$ cat config.mk
export PLATFORM = ihp-sg13g2
export DESIGN_NAME = fa_count_seq
export DESIGN_NICKNAME = d
export VERILOG_FILES = /design/src/rtl/fa_count_seq.sv
export SDC_FILE = /design/constraint.sdc
export NUM_CORES = 1
export LEC_CHECK = 0
export BUFFER_PORTS_ARGS = -buffer_cell sg13g2_buf_2
export CELL_PAD_IN_SITES_DETAIL_PLACEMENT = 0
export CELL_PAD_IN_SITES_GLOBAL_PLACEMENT = 2
export CORE_MARGIN = 22
export CORE_UTILIZATION = 34
export DETAILED_ROUTE_END_ITERATION = 12
export GPL_TIMING_DRIVEN = 0
export PLACE_DENSITY_LB_ADDON = 0.1
export SYNTH_ARGS = -nofsm -noshare
export SYNTH_HDL_FRONTEND = slang
export SYNTH_SLANG_ARGS = --single-unit
$ cat constraint.sdc
create_clock -name clk -period 2.4 [get_ports clk]
set_input_delay 0.48 -clock clk [delete_from_list [all_inputs] [get_ports clk]]
set_output_delay 0.48 -clock clk [all_outputs]
set_load 0.01 [all_outputs]
$ cat src/rtl/fa_count_seq.sv
// fa_count_seq: sequencing stage wrapped around an external 2-bit full adder.
// A run loads a start count and a step. Every unpaused RUN cycle it presents
// count/step to the adder, reloads the adder sum as the new count and counts
// carry-outs. The run ends once WRAPS carries have been accepted. Every adder
// result is also checked against a locally computed expected sum.
//
// Ports:
//   clk, rst_n        clock, asynchronous active-low reset
//   start             run request, sampled in IDLE only
//   load_val, step    initial count and increment, captured on accepted start
//   pause             holds all RUN state while high
//   clr               synchronous abort/clear (returns to IDLE)
//   add_a, add_b      operands to the adder (count, step while in RUN)
//   add_sum, add_stat result and carry-out from the adder
//   count             registered count
//   busy, done        high in RUN / high for the single DONE cycle
//   wrap_pulse        one-cycle pulse after each accepted carry
//   wrap_cnt          carries accepted in the current run
//   err_step          sticky: start seen with step == 0
//   chk_err           sticky: adder result disagreed with expected sum
module fa_count_seq #(
    parameter int WRAPS = 1  // legal range 1..15
) (
    input  logic       clk,
    input  logic       rst_n,
    input  logic       start,
    input  logic [1:0] load_val,
    input  logic [1:0] step,
    input  logic       pause,
    input  logic       clr,
    output logic [1:0] add_a,
    output logic [1:0] add_b,
    input  logic [1:0] add_sum,
    input  logic       add_stat,
    output logic [1:0] count,
    output logic       busy,
    output logic       wrap_pulse,
    output logic [3:0] wrap_cnt,
    output logic       done,
    output logic       err_step,
    output logic       chk_err
);

    typedef enum logic [1:0] {
        IDLE = 2'd0,
        RUN  = 2'd1,
        DONE = 2'd2
    } state_t;

    localparam logic [3:0] WRAPS_L = 4'(WRAPS);

    state_t     state, state_nxt;
    logic [1:0] step_r;
    logic       accept;    // start taken in IDLE with a usable step
    logic       bad_start; // start in IDLE with step == 0
    logic       adv;       // one add consumed this cycle
    logic       carry;     // carry accepted this cycle
    logic       last;      // this carry completes the run
    logic       mism;      // adder result disagrees with expectation
    logic [2:0] exp_sum;

    // Outputs decoded straight from state so an async reset clears them
    // without waiting for an edge.
    assign busy  = (state == RUN);
    assign done  = (state == DONE);
    assign add_a = count;
    assign add_b = busy ? step_r : 2'd0;

    always_ff @(posedge clk or negedge rst_n) begin
        if (!rst_n) state <= IDLE;
        else        state <= state_nxt;
    end

    always_comb begin
        accept    = 1'b0;
        bad_start = 1'b0;
        adv       = 1'b0;
        carry     = 1'b0;
        last      = 1'b0;
        mism      = 1'b0;
        exp_sum   = {1'b0, add_a} + {1'b0, add_b};
        state_nxt = state;

        case (state)
            IDLE: begin
                accept    = start && (step != 2'd0);
                bad_start = start && (step == 2'd0);
                if (accept) state_nxt = RUN;
            end
            RUN: begin
                adv   = !pause;
                // carry comes only from the adder, never recomputed here
                carry = adv && add_stat;
                last  = carry && ((wrap_cnt + 4'd1) == WRAPS_L);
                mism  = adv && ({add_stat, add_sum} != exp_sum);
                if (last) state_nxt = DONE;
            end
            DONE:    state_nxt = IDLE;
            default: state_nxt = IDLE;
        endcase

        if (clr) state_nxt = IDLE;
    end

    always_ff @(posedge clk or negedge rst_n) begin
        if (!rst_n) begin
            count      <= 2'd0;
            step_r     <= 2'd0;
            wrap_cnt   <= 4'd0;
            wrap_pulse <= 1'b0;
            err_step   <= 1'b0;
            chk_err    <= 1'b0;
        end else if (clr) begin
            // step_r is left alone: it only matters after the next accept
            count      <= 2'd0;
            wrap_cnt   <= 4'd0;
            wrap_pulse <= 1'b0;
            err_step   <= 1'b0;
            chk_err    <= 1'b0;
        end else begin
            wrap_pulse <= carry;
            if (accept) begin
                count    <= load_val;
                step_r   <= step;
                wrap_cnt <= 4'd0;
                chk_err  <= 1'b0;
            end
            if (bad_start) err_step <= 1'b1;
            if (adv)       count    <= add_sum;
            if (carry)     wrap_cnt <= wrap_cnt + 4'd1;
            if (mism)      chk_err  <= 1'b1;
        end
    end

endmodule

## Word level (Yosys, flattened, before mapping)

Index checks and enable logic that the tools add are counted.

| storage, ports and cells | value |
|---|---|
| flip-flop bits (word level) | 13 |
| output and inout bits | 15 |

| cells by class | value |
|---|---|
| equality and inequality tests | 6 |
| add/subtract/negate cells | 2 |
| bitwise operators | 1 |
| reductions and logical operators | 15 |
| multiplexer cells | 22 |

Operator list:

| cell | count |
|---|---|
| 2-bit two-way mux | 7 |
| 4-bit two-way mux | 3 |
| 1-bit two-way mux | 11 |
| 3-bit nonzero test | 3 |
| 1-bit logical AND | 5 |
| 4-bit by 1-bit adder with 4-bit output, second input constant | 1 |
| 4-bit by 1-bit == test with 1-bit output, second input constant | 1 |
| 2-bit logical NOT | 2 |
| 2-bit one-hot mux with 2 select lines | 1 |
| 2-bit AND reduction | 2 |
| 2-bit nonzero test | 2 |
| 2-bit by 2-bit adder with 3-bit output | 1 |
| 3-bit by 2-bit != test with 1-bit output, second input constant | 1 |
| 3-bit != test | 1 |
| 3-bit != test, second input constant | 1 |
| 2-bit by 1-bit == test with 1-bit output, second input constant | 1 |
| 2-bit == test, second input constant | 1 |
| 1-bit logical NOT | 1 |
| 1-bit NOT | 1 |

## Depth between registers and ports, before layout

Gate-level depths: netlist (run 1).

| logic depth | value |
|---|---|
| depth after elaboration | 8 |
| mapped depth | 7 |

## Least setup slack after synthesis (run 1)

No wires, ideal clock.

| path | value |
|---|---|
| path kind | input -> register |
| start | in add_sum[1] |
| end | reg chk_err |
| path buffers | 0 |
| library setup time | 0.119 ns |
| arrival | 0.990 ns |
| cell stages on the path | 5 |
| slack | 1.292 ns |
| required time | 2.281 ns |
| path through | xnor2_1 -> mux2_1 -> nand3b_1 -> nand4_1 -> nand2_1 |

| on the way | value |
|---|---|
| longest elaborated chain between the ends | 5 |
| elaborated cells on any way between the ends | 6 |

RTL lines:

| element | line | RTL |
|---|---|---|
| from (decl) | 33 | `input logic [1:0] add_sum,` |
| 3-bit != test (*) | 95 | `mism = adv && ({add_stat, add_sum} != exp_sum);` |
| 1-bit logical AND (*) | 95 |  |
| 1-bit two-way mux (*) | 84 | `case (state)` |
| 1-bit two-way mux | 131 | `if (mism) chk_err <= 1'b1;` |
| 1-bit two-way mux | 113 | `end else if (clr) begin` |
| to (signal assigned) | 112 | `chk_err <= 1'b0;` |
| to (signal assigned) | 119 | `chk_err <= 1'b0;` |
| to (signal assigned) | 131 |  |
| to (decl) | 41 | `output logic chk_err` |

Every way passes the cells marked *; elsewhere a longest branch is shown, timed or not.
A chain may end at the register's enable or synchronous reset.

## Worst setup path in the final report (run 1)

| path | value |
|---|---|
| start | reg state[1] |
| end | out add_b[0] |

| on the way | value |
|---|---|
| longest elaborated chain between the ends | 2 |

RTL lines:

| element | line | RTL |
|---|---|---|
| from (decl) | 52 | `state_t state, state_nxt;` |
| from (signal assigned) | 71 | `else state <= state_nxt;` |
| 2-bit by 1-bit == test with 1-bit output | 64 | `assign busy = (state == RUN);` |
| 2-bit two-way mux | 67 | `assign add_b = busy ? step_r : 2'd0;` |
| to (decl) | 32 | `output logic [1:0] add_b,` |

No other way between the ends.

==> impl_metrics.env, run 1 <==
export IMPL_period_share=0.554
export IMPL_gp_congestion=0.489
export IMPL_synthMostInstantiatedCell="sg13g2_dfrbpq_1"
export IMPL_worst_hold_path_endpoint="err_step$_DFFE_PN0P_"
export IMPL_root_buffer_selected_by_cts="sg13g2_buf_2"
export IMPL_synth_seq_area_share=0.477
export IMPL_ff2ff_path_depth=5
export IMPL_total_leakage_power_nw=139
export IMPL_fraction_of_final_layout_cells_with_drive_strength_greater_than_1=0.287
export IMPL_cell_variety_after_synth=25
export IMPL_place_port_buffers=26
export IMPL_finalHoldViolations=0
export IMPL_diodes=0
export IMPL_timing_hold_ws_ns=0.308
export IMPL_ff2ff_setup_slack_ns=1.37
export IMPL_top_layer_used="Metal4"
export IMPL_rows=16
export IMPL_finalWorstSetupSlack_ns=1.07
export IMPL_detail_route_drc_violations=0
export IMPL_reg2reg_from="state[1]$_DFFE_PN0P_"
export IMPL_worst_hold_startpoint="err_step$_DFFE_PN0P_"
export IMPL_iteration_count_of_the_initial_detailed_routing_pass=4
export IMPL_synth_cells_most_frequent="sg13g2_dfrbpq_1, sg13g2_nand3_1, sg13g2_inv_1, sg13g2_nor2_1"
export IMPL_fin_total_pwr_mw=0.472
export IMPL_grt_pass1_wl_um=4310
export IMPL_dieArea_mm2=0.0114
export IMPL_grt_setup_unrepaired="no"
export IMPL_clock_skew_ns=0.0119
export IMPL_nWellTaps=0
export IMPL_yosysWarningCount=1
export IMPL_routed_wl_metal4_um=23
export IMPL_cts_tree="done"
export IMPL_drv_fanout=0
export IMPL_ios=27
export IMPL_yosys_most_used_dff="sg13g2_dfrbpq_1"
export IMPL_final_setup_tns_ns=0
export IMPL_yosysTopAreaCell="sg13g2_dfrbpq_1"
export IMPL_ant_nets=0
export IMPL_cp_start_kind="register"
export IMPL_gr_total_overflow=0
export IMPL_timing_slew_headroom=0.877
export IMPL_num_cts_buffers=3
export IMPL_worst_skew_pair_late_latency_ns=0.17
export IMPL_final_cells=115
export IMPL_post_dp_hpwl_um=2360
export IMPL_timing_critical_path_required_ns=1.92
export IMPL_vdd_drop_max_mv=1.48
export IMPL_synth_fp_nets=95
export IMPL_fin_nets=128
export IMPL_htree_levels=1
export IMPL_r2r_endpoint="wrap_cnt[1]$_DFFE_PN0P_"
export IMPL_synthesized_instance_count=83
export IMPL_wirelength_metal2_um=1700
export IMPL_largest_net_degree_at_the_start_of_global_routing=9
export IMPL_maximum_clock_path_buffer_count=2
export IMPL_drv_slew=0
export IMPL_postRouteWirelength_um=2860
export IMPL_synth_cell_area_mm2=0.00134
export IMPL_worst_pin_slew_ns=0.308
export IMPL_core_region_area_mm2=0.00377
export IMPL_worst_hold_path_num_cells=2
export IMPL_timing_critical_path_to_type="output pin"
export IMPL_synth_seq_cells=13
export IMPL_timing_critical_path_arrival_ns=0.85
export IMPL_dr_first_iter_drc_count=28
export IMPL_die_width_um=107
export IMPL_synth_area_top_cells="sg13g2_dfrbpq_1, sg13g2_mux2_1, sg13g2_nand3_1"
export IMPL_post_drt_via_cell_ratio=5.65
export IMPL_die_h_um=107
export IMPL_postCtsSetupBuffers=0
export IMPL_drt_wirelength_per_cell_um=24.9
export IMPL_floorplan_initialDensity=0.354
export IMPL_preCtsSetupSlack_ns=1.10
export IMPL_post_cts_resized_instances=0
export IMPL_clkSinkCount=13
export IMPL_syn_area_per_cell_um2=16.1
export IMPL_timing_worst_setup_path_type="register to output pin"
export IMPL_power_density_mw_per_mm2=291
export IMPL_critPathMaxFanout=7
export IMPL_vias=650
export IMPL_drv_cap=0
export IMPL_yosys_area_top_type_share=0.477
export IMPL_finalWorstPathRequiredPeriod_ns=1.33
export IMPL_layout_area_overhead_vs_synth_pct=21.2
export IMPL_final_setup_viol_count=0
export IMPL_min_delay_path_class="register to register"
export IMPL_dp_cells=111
export IMPL_dr_wl_metal3_um=1140
export IMPL_path_clk_slew_ns=0.08
export IMPL_grt_pass1_vias=685
export IMPL_outcome="completed"
export IMPL_timing_fmax_mhz=752
export IMPL_global_route_usage_total=0.0365
export IMPL_cts_hold_buffers_added=0
export IMPL_antenna_found_initial=0
==> flip-flops by register name, indices dropped and copies added (netlist names) <==
register / count
wrap_cnt: 4
add_a: 2
state: 2
step_r: 2
chk_err: 1
err_step: 1
wrap_pulse: 1
==> through the flow <==
step	util	cell area [um2]
detailed placement	0.420	1590
global placement	0.416	1570
global route	0.429	1620
CTS	0.429	1620
floorplan	-	1340
finish	0.429	1620
==> kinds of logic after synthesis <==
kind of cell	after synthesis	synth area share
flops	13	0.477
buf+inv	9	0.0408
simple gates	38	0.270
xor+xnor	3	0.0326
mux	4	0.0544
compound gates	16	0.125
==> worst max-delay path by stage <==
stage | startpoint | to | slack, ns | cells past startpoint
floorplan | add_sum[1] | chk_err$_DFFE_PN0P_ | 1.29 | 5
global placement | clr | wrap_cnt[1]$_DFFE_PN0P_ | 1.12 | 5
detailed placement | clr | wrap_cnt[1]$_DFFE_PN0P_ | 1.10 | 5
CTS | state[1]$_DFFE_PN0P_ | add_b[0] | 1.06 | 5
global route | state[1]$_DFFE_PN0P_ | add_b[0] | 0.97 | 5
finish | state[1]$_DFFE_PN0P_ | add_b[0] | 1.07 | 5
==> worst max-delay path, cell delays in order (launching register included) <==
cell and delay, ns:
sg13g2_dfrbpq_1 0.20, sg13g2_nand2b_2 0.14, sg13g2_inv_2 0.09, sg13g2_nand2_1 0.08, sg13g2_inv_1 0.06, sg13g2_buf_2 0.09
==> layout by cell type (no fill, tap or decap), drive strengths merged, types with 4 or more instances in the layout <==
cell / netlist / routed
buf: 2 / 33
dfrbpq: 13 / 13
nand3: 8 / 8
inv: 7 / 8
nor2: 6 / 6
nand2: 5 / 5
a22oi: 5 / 5
o21ai: 5 / 5
mux2: 4 / 4
nor2b: 4 / 4
==> per-layer routing <==
| layer | up-vias | track usage |
|---|---|---|
| Metal4 | 0 | 0 |
| Metal3 | 4 | 0.0495 |
| Metal5 | - | 0 |
| Metal1 | 369 | - |
| Metal2 | 277 | 0.104 |
==> power breakdown <==
part           total (mW)  internal (mW)  switching [mW]
Clock              0.0706         0.0264          0.0440
Sequential          0.324          0.311          0.0126
Combinational      0.0774         0.0391          0.0383
Total               0.472          0.377          0.0948
==> layout make-up <==
type	instances	area, um2
Sequential cell	13	637
Fill cell	249	2160
Clock inverter	1	5.44
Clock buffer	3	27.2
Inverter	7	39.9
Buffer	2	14.5
Multi-Input combinational cell	61	644
Timing Repair Buffer	28	250
Note: power is estimated with default switching activity, not from simulation.
==> inputs of run 2 (changes only) <==
CORE_UTILIZATION = 28   (was 34)
clock period = 1.1 ns   (was 2.4 ns; I/O delays follow)
==> run 2 against run 1 <==
Effect of this change: sequential power up 120%; global-route usage down 0.096 points; sequential share of layout area fell by 1.7 points; clock power grew 120%; utilization down 6.6 points; wire length up 7.9%; clock skew decreased by 0.0083 ns; final area up 4.7%; die area grew 12%; setup slack got worse by 1.0 ns; via count grew 5.7%; cell count up 7.0%; critical path type is now register to register.
==> impl_metrics.env, run 2 (same netlist as run 1, synthesis figures left out) <==
export IMPL_outcome="completed"
export IMPL_cts_tree="done"
export IMPL_timing_hold_ws_ns=0.223
export IMPL_ant_nets=0
export IMPL_iteration_count_of_the_initial_detailed_routing_pass=4
export IMPL_root_buffer_selected_by_cts="sg13g2_buf_2"
export IMPL_number_of_flip_flops_under_the_largest_register_name=4
export IMPL_critPathMaxFanout=4
export IMPL_dieArea_mm2=0.0128
export IMPL_final_setup_tns_ns=0
export IMPL_final_common_cell="sg13g2_buf_2"
export IMPL_final_setup_viol_count=0
export IMPL_maximum_clock_path_buffer_count=2
export IMPL_nWellTaps=0
export IMPL_worst_skew_pair_late_latency_ns=0.18
export IMPL_vdd_drop_max_mv=3.09
export IMPL_preCtsSetupSlack_ns=0.0477
export IMPL_worst_pin_slew_ns=0.236
export IMPL_mostFrequentLayoutCells="sg13g2_buf_2, sg13g2_dfrbpq_1, sg13g2_buf_1, sg13g2_nand3_1, sg13g2_inv_1"
export IMPL_ios=27
export IMPL_cp_start_kind="register"
export IMPL_fraction_of_final_layout_cells_with_drive_strength_greater_than_1=0.317
export IMPL_clkSinkCount=13
export IMPL_largest_net_degree_at_the_start_of_global_routing=9
export IMPL_power_density_mw_per_mm2=619
export IMPL_crit_path_start="state[1]$_DFFE_PN0P_"
export IMPL_drv_cap=0
export IMPL_num_cts_buffers=3
export IMPL_period_share=0.946
export IMPL_reg2reg_from="state[1]$_DFFE_PN0P_"
export IMPL_min_delay_path_class="input pin to register"
export IMPL_worst_hold_startpoint="clr"
export IMPL_finalWorstPathRequiredPeriod_ns=1.04
export IMPL_final_cells=123
export IMPL_drv_slew=0
export IMPL_rows=18
export IMPL_fin_nets=136
export IMPL_dpl_instance_area_mm2=0.00159
export IMPL_clock_skew_ns=0.00359
export IMPL_timing_critical_path_to_type="register"
export IMPL_drv_fanout=0
export IMPL_regMostFlops="wrap_cnt"
export IMPL_vias=687
export IMPL_finalHoldViolations=0
export IMPL_post_dp_hpwl_um=2490
export IMPL_layout_area_overhead_vs_synth_pct=26.9
export IMPL_fin_area_mm2=0.00169
export IMPL_detail_route_drc_violations=0
export IMPL_die_width_um=113
export IMPL_gp_congestion=0.486
export IMPL_diodes=0
export IMPL_dp_cells=111
export IMPL_timing_slew_headroom=0.906
export IMPL_place_port_buffers=26
export IMPL_core_region_area_mm2=0.00467
export IMPL_grt_pass1_vias=770
export IMPL_grt_pass1_wl_um=4800
export IMPL_timing_critical_path_required_ns=1.15
export IMPL_postRouteWirelength_um=3090
export IMPL_die_h_um=113
export IMPL_timing_fmax_mhz=961
export IMPL_post_drt_via_cell_ratio=5.59
export IMPL_dr_first_iter_drc_count=27
export IMPL_finalWorstSetupSlack_ns=0.0593
export IMPL_antenna_found_initial=0
export IMPL_num_fill_cells=331
export IMPL_htree_levels=1
export IMPL_floorplan_initialDensity=0.286
export IMPL_drt_wirelength_per_cell_um=25.1
export IMPL_gr_total_overflow=0
export IMPL_timing_worst_setup_path_type="register to register"
export IMPL_timing_critical_path_arrival_ns=1.09
export IMPL_path_clk_slew_ns=0.08
export IMPL_global_route_usage_total=0.0356
export IMPL_total_leakage_power_nw=188
==> run 2: routing by layer <==
| metal | routed length (um) | GRT usage | vias to the layer above | part of all wire |
|---|---|---|---|---|
| Metal1 | - | - | 386 | - |
| Metal4 | 18 | 0 | 0 | 0.0058 |
| Metal3 | 1410 | 0.0569 | 6 | 0.46 |
| Metal5 | 0 | 0 | - | 0 |
| Metal2 | 1660 | 0.0896 | 295 | 0.54 |
==> run 2: layout make-up <==
| cell class | instances | area (um2) | area share |
|---|---|---|---|
| multi-input combinational | 61 | 651 | 0.384 |
| clock buffer | 3 | 27.2 | 0.0161 |
| timing repair buffer | 36 | 312 | 0.184 |
| clock inverter | 1 | 5.44 | 0.00321 |
| inverter | 7 | 45.4 | 0.0268 |
| sequential | 13 | 639 | 0.377 |
| buffer | 2 | 14.5 | 0.00857 |
==> run 2: worst paths after layout <==
path	endpoint	slack [ns]	cells past startpoint
worst max register to register	wrap_cnt[2]$_DFFE_PN0P_	0.06	5
max in group asynchronous	add_a[0]$_DFFE_PN0P_	0.60	2
worst min register to register	err_step$_DFFE_PN0P_	0.31	2
min in group asynchronous	wrap_cnt[1]$_DFFE_PN0P_	0.38	2
worst min-delay path	err_step$_DFFE_PN0P_	0.22	2
worst max-delay path	wrap_cnt[2]$_DFFE_PN0P_	0.06	5
==> run 2: per-stage QoR <==
stage | utilization | total power, mW
floorplan | - | 0.817
global placement | 0.336 | 0.893
detailed placement | 0.340 | 0.896
CTS | 0.347 | 1.05
global route | 0.363 | 1.10
finish | 0.363 | 1.05
==> run 2: repair_timing <==
| item | 4_1_cts | 5_1_grt |
|---|---|---|
| endpoints found under the setup margin | 1 | 6 |
| setup buffers | 0 | 8 |
| resized for setup | 1 | 4 |
| pin swaps | 0 | 3 |
| hold endpoints to repair | 0 | 0 |
| hold buffers | 0 | 0 |
==> run 2: worst max-delay path, stage by stage, from the launching register on <==
cell             delay (ns)
sg13g2_dfrbpq_2        0.21
sg13g2_nand2b_2        0.15
sg13g2_nor4_2          0.24
sg13g2_buf_1           0.13
sg13g2_nand4_1         0.13
sg13g2_o21ai_1         0.06
==> run 2: power breakdown <==
group	internal, mW	switching [mW]	total, mW
sequential	0.679	0.0282	0.707
clock	0.0577	0.0988	0.157
combinational	0.0948	0.0895	0.184
==> inputs of run 3 (changes only) <==
CORE_UTILIZATION = 31   (was 28)
PLACE_DENSITY = 0.89   (was not set)
PLACE_DENSITY_LB_ADDON = not set   (was 0.1)
clock period = 1.05 ns   (was 1.1 ns; I/O delays follow)
==> run 3 against run 2 <==
Effect of this change: sequential share of layout area decreased by 0.054 points; clock skew increased by 0.0063 ns; fmax increased by 3.4%; final area increased by 0.43%; cell count decreased by 1.6%; highest routed layer unchanged.
==> impl_metrics.env, run 3 (same netlist as run 1, synthesis figures left out) <==
export IMPL_timing_fmax_mhz=994
export IMPL_worst_skew_pair_late_latency_ns=0.18
export IMPL_clock_skew_ns=0.00994
export IMPL_timing_critical_path_arrival_ns=1.07
export IMPL_final_cells=121
export IMPL_ios=27
export IMPL_postRouteWirelength_um=2970
export IMPL_final_common_cell="sg13g2_buf_2"
export IMPL_timing_hold_ws_ns=0.214
export IMPL_regMostFlops="wrap_cnt"
export IMPL_largest_net_degree_at_the_start_of_global_routing=9
export IMPL_place_port_buffers=26
export IMPL_maximum_clock_path_buffer_count=2
export IMPL_timing_slew_headroom=0.885
export IMPL_fraction_of_final_layout_cells_with_drive_strength_greater_than_1=0.339
export IMPL_worst_hold_startpoint="clr"
export IMPL_root_buffer_selected_by_cts="sg13g2_buf_2"
export IMPL_gr_total_overflow=0
export IMPL_number_of_flip_flops_under_the_largest_register_name=4
export IMPL_floorplan_initialDensity=0.318
export IMPL_drv_cap=0
export IMPL_die_h_um=110
export IMPL_drv_fanout=0
export IMPL_period_share=0.958
export IMPL_total_leakage_power_nw=163
export IMPL_path_clk_slew_ns=0.08
export IMPL_htree_levels=1
export IMPL_grt_pass1_wl_um=4400
export IMPL_iteration_count_of_the_initial_detailed_routing_pass=4
export IMPL_mostFrequentLayoutCells="sg13g2_buf_2, sg13g2_dfrbpq_1, sg13g2_nand3_1, sg13g2_buf_1, sg13g2_inv_1"
export IMPL_min_delay_path_class="input pin to register"
export IMPL_outcome="completed"
export IMPL_cts_hold_buffers_added=0
export IMPL_die_width_um=110
export IMPL_gp_congestion=0.527
export IMPL_cts_tree="done"
export IMPL_drv_slew=0
export IMPL_timing_worst_setup_path_type="register to register"
export IMPL_clkSinkCount=13
export IMPL_grt_pass1_vias=691
export IMPL_power_density_mw_per_mm2=647
export IMPL_r2r_endpoint="wrap_cnt[2]$_DFFE_PN0P_"
export IMPL_post_drt_via_cell_ratio=5.79
export IMPL_ff2ff_path_depth=5
export IMPL_finalWorstPathRequiredPeriod_ns=1.01
export IMPL_nWellTaps=0
export IMPL_detail_route_drc_violations=0
export IMPL_critPathMaxFanout=4
export IMPL_dr_wl_metal3_um=1460
export IMPL_worst_pin_slew_ns=0.288
export IMPL_post_dp_hpwl_um=2400
export IMPL_timing_critical_path_required_ns=1.11
export IMPL_layout_area_overhead_vs_synth_pct=27.4
export IMPL_finalHoldViolations=0
export IMPL_routed_wl_metal4_um=41
export IMPL_ant_nets=0
export IMPL_fin_nets=134
export IMPL_num_cts_buffers=3
export IMPL_dp_cells=111
export IMPL_vias=701
export IMPL_global_route_usage_total=0.0341
export IMPL_timing_critical_path_to_type="register"
export IMPL_final_setup_tns_ns=0
export IMPL_dieArea_mm2=0.0120
export IMPL_reg2reg_from="state[1]$_DFFE_PN0P_"
export IMPL_worst_hold_path_num_cells=2
export IMPL_cp_start_kind="register"
export IMPL_grt_setup_unrepaired="yes"
export IMPL_worst_hold_path_endpoint="err_step$_DFFE_PN0P_"
export IMPL_final_setup_viol_count=0
export IMPL_antenna_found_initial=0
export IMPL_ff2ff_setup_slack_ns=0.04
export IMPL_core_region_area_mm2=0.00419
export IMPL_rows=17
export IMPL_drt_wirelength_per_cell_um=24.6
export IMPL_dr_first_iter_drc_count=37
export IMPL_wirelength_metal2_um=1480
export IMPL_vdd_drop_max_mv=2.31
export IMPL_diodes=0
-- run 3: per-layer routing --
metal,global-route usage,share of wire,up-vias
Metal1,-,-,378
Metal2,0.0798,0.50,313
Metal3,0.0589,0.49,10
Metal4,0,0.014,0
Metal5,0,0,-
-- run 3: area by class of cell --
class | count | area (um2)
fill | 276 | 2490
buffer | 2 | 14.5
clock buffer | 3 | 27.2
sequential | 13 | 640
timing repair buffer | 34 | 312
inverter | 7 | 49.0
clock inverter | 1 | 5.44
multi-input combinational | 61 | 653
-- run 3: what timing repair did --
item,4_1_cts,5_1_grt
endpoints found under the setup margin,1,7
resized for setup,1,9
endpoints found under the hold margin,0,0
pin swaps,0,5
setup buffers,0,6
-- run 3: worst max-delay path by stage --
stage                         startpoint                       to  slack, ns  depth (start not counted)
finish              state[1]$_DFFE_PN0P_  wrap_cnt[2]$_DFFE_PN0P_       0.04                          5
CTS                 state[1]$_DFFE_PN0P_                 add_b[0]      0.003                          5
detailed placement                   clr  wrap_cnt[1]$_DFFE_PN0P_       0.03                          5
floorplan           add_a[1]$_DFFE_PN0P_      chk_err$_DFFE_PN0P_       0.15                          5
global placement                     clr  wrap_cnt[1]$_DFFE_PN0P_       0.04                          5
global route        state[1]$_DFFE_PN0P_                 add_b[0]      -0.02                          5
-- run 3: power by group --
group	switching, mW	internal, mW	total, mW
sequential	0.0303	0.712	0.743
clock	0.102	0.0604	0.163
combinational	0.0941	0.102	0.196
-- run 3: worst max-delay path: stages, from the launching register on --
cell and delay [ns]:
sg13g2_dfrbpq_2 0.20, sg13g2_nand2b_2 0.15, sg13g2_nor4_2 0.21, sg13g2_buf_2 0.14, sg13g2_nand4_1 0.12, sg13g2_o21ai_1 0.05
-- run 3: metrics by stage --
| step | util | setup WS, ns | instance area [um2] | power (mW) |
|---|---|---|---|---|
| finish | 0.406 | 0.0439 | 1700 | 1.10 |
| global route | 0.406 | -0.0208 | 1700 | 1.15 |
| CTS | 0.387 | 0.00331 | 1620 | 1.09 |
| detailed placement | 0.378 | 0.0337 | 1590 | 0.934 |
| global placement | 0.375 | 0.0395 | 1570 | 0.931 |
| floorplan | - | 0.147 | 1340 | 0.856 |
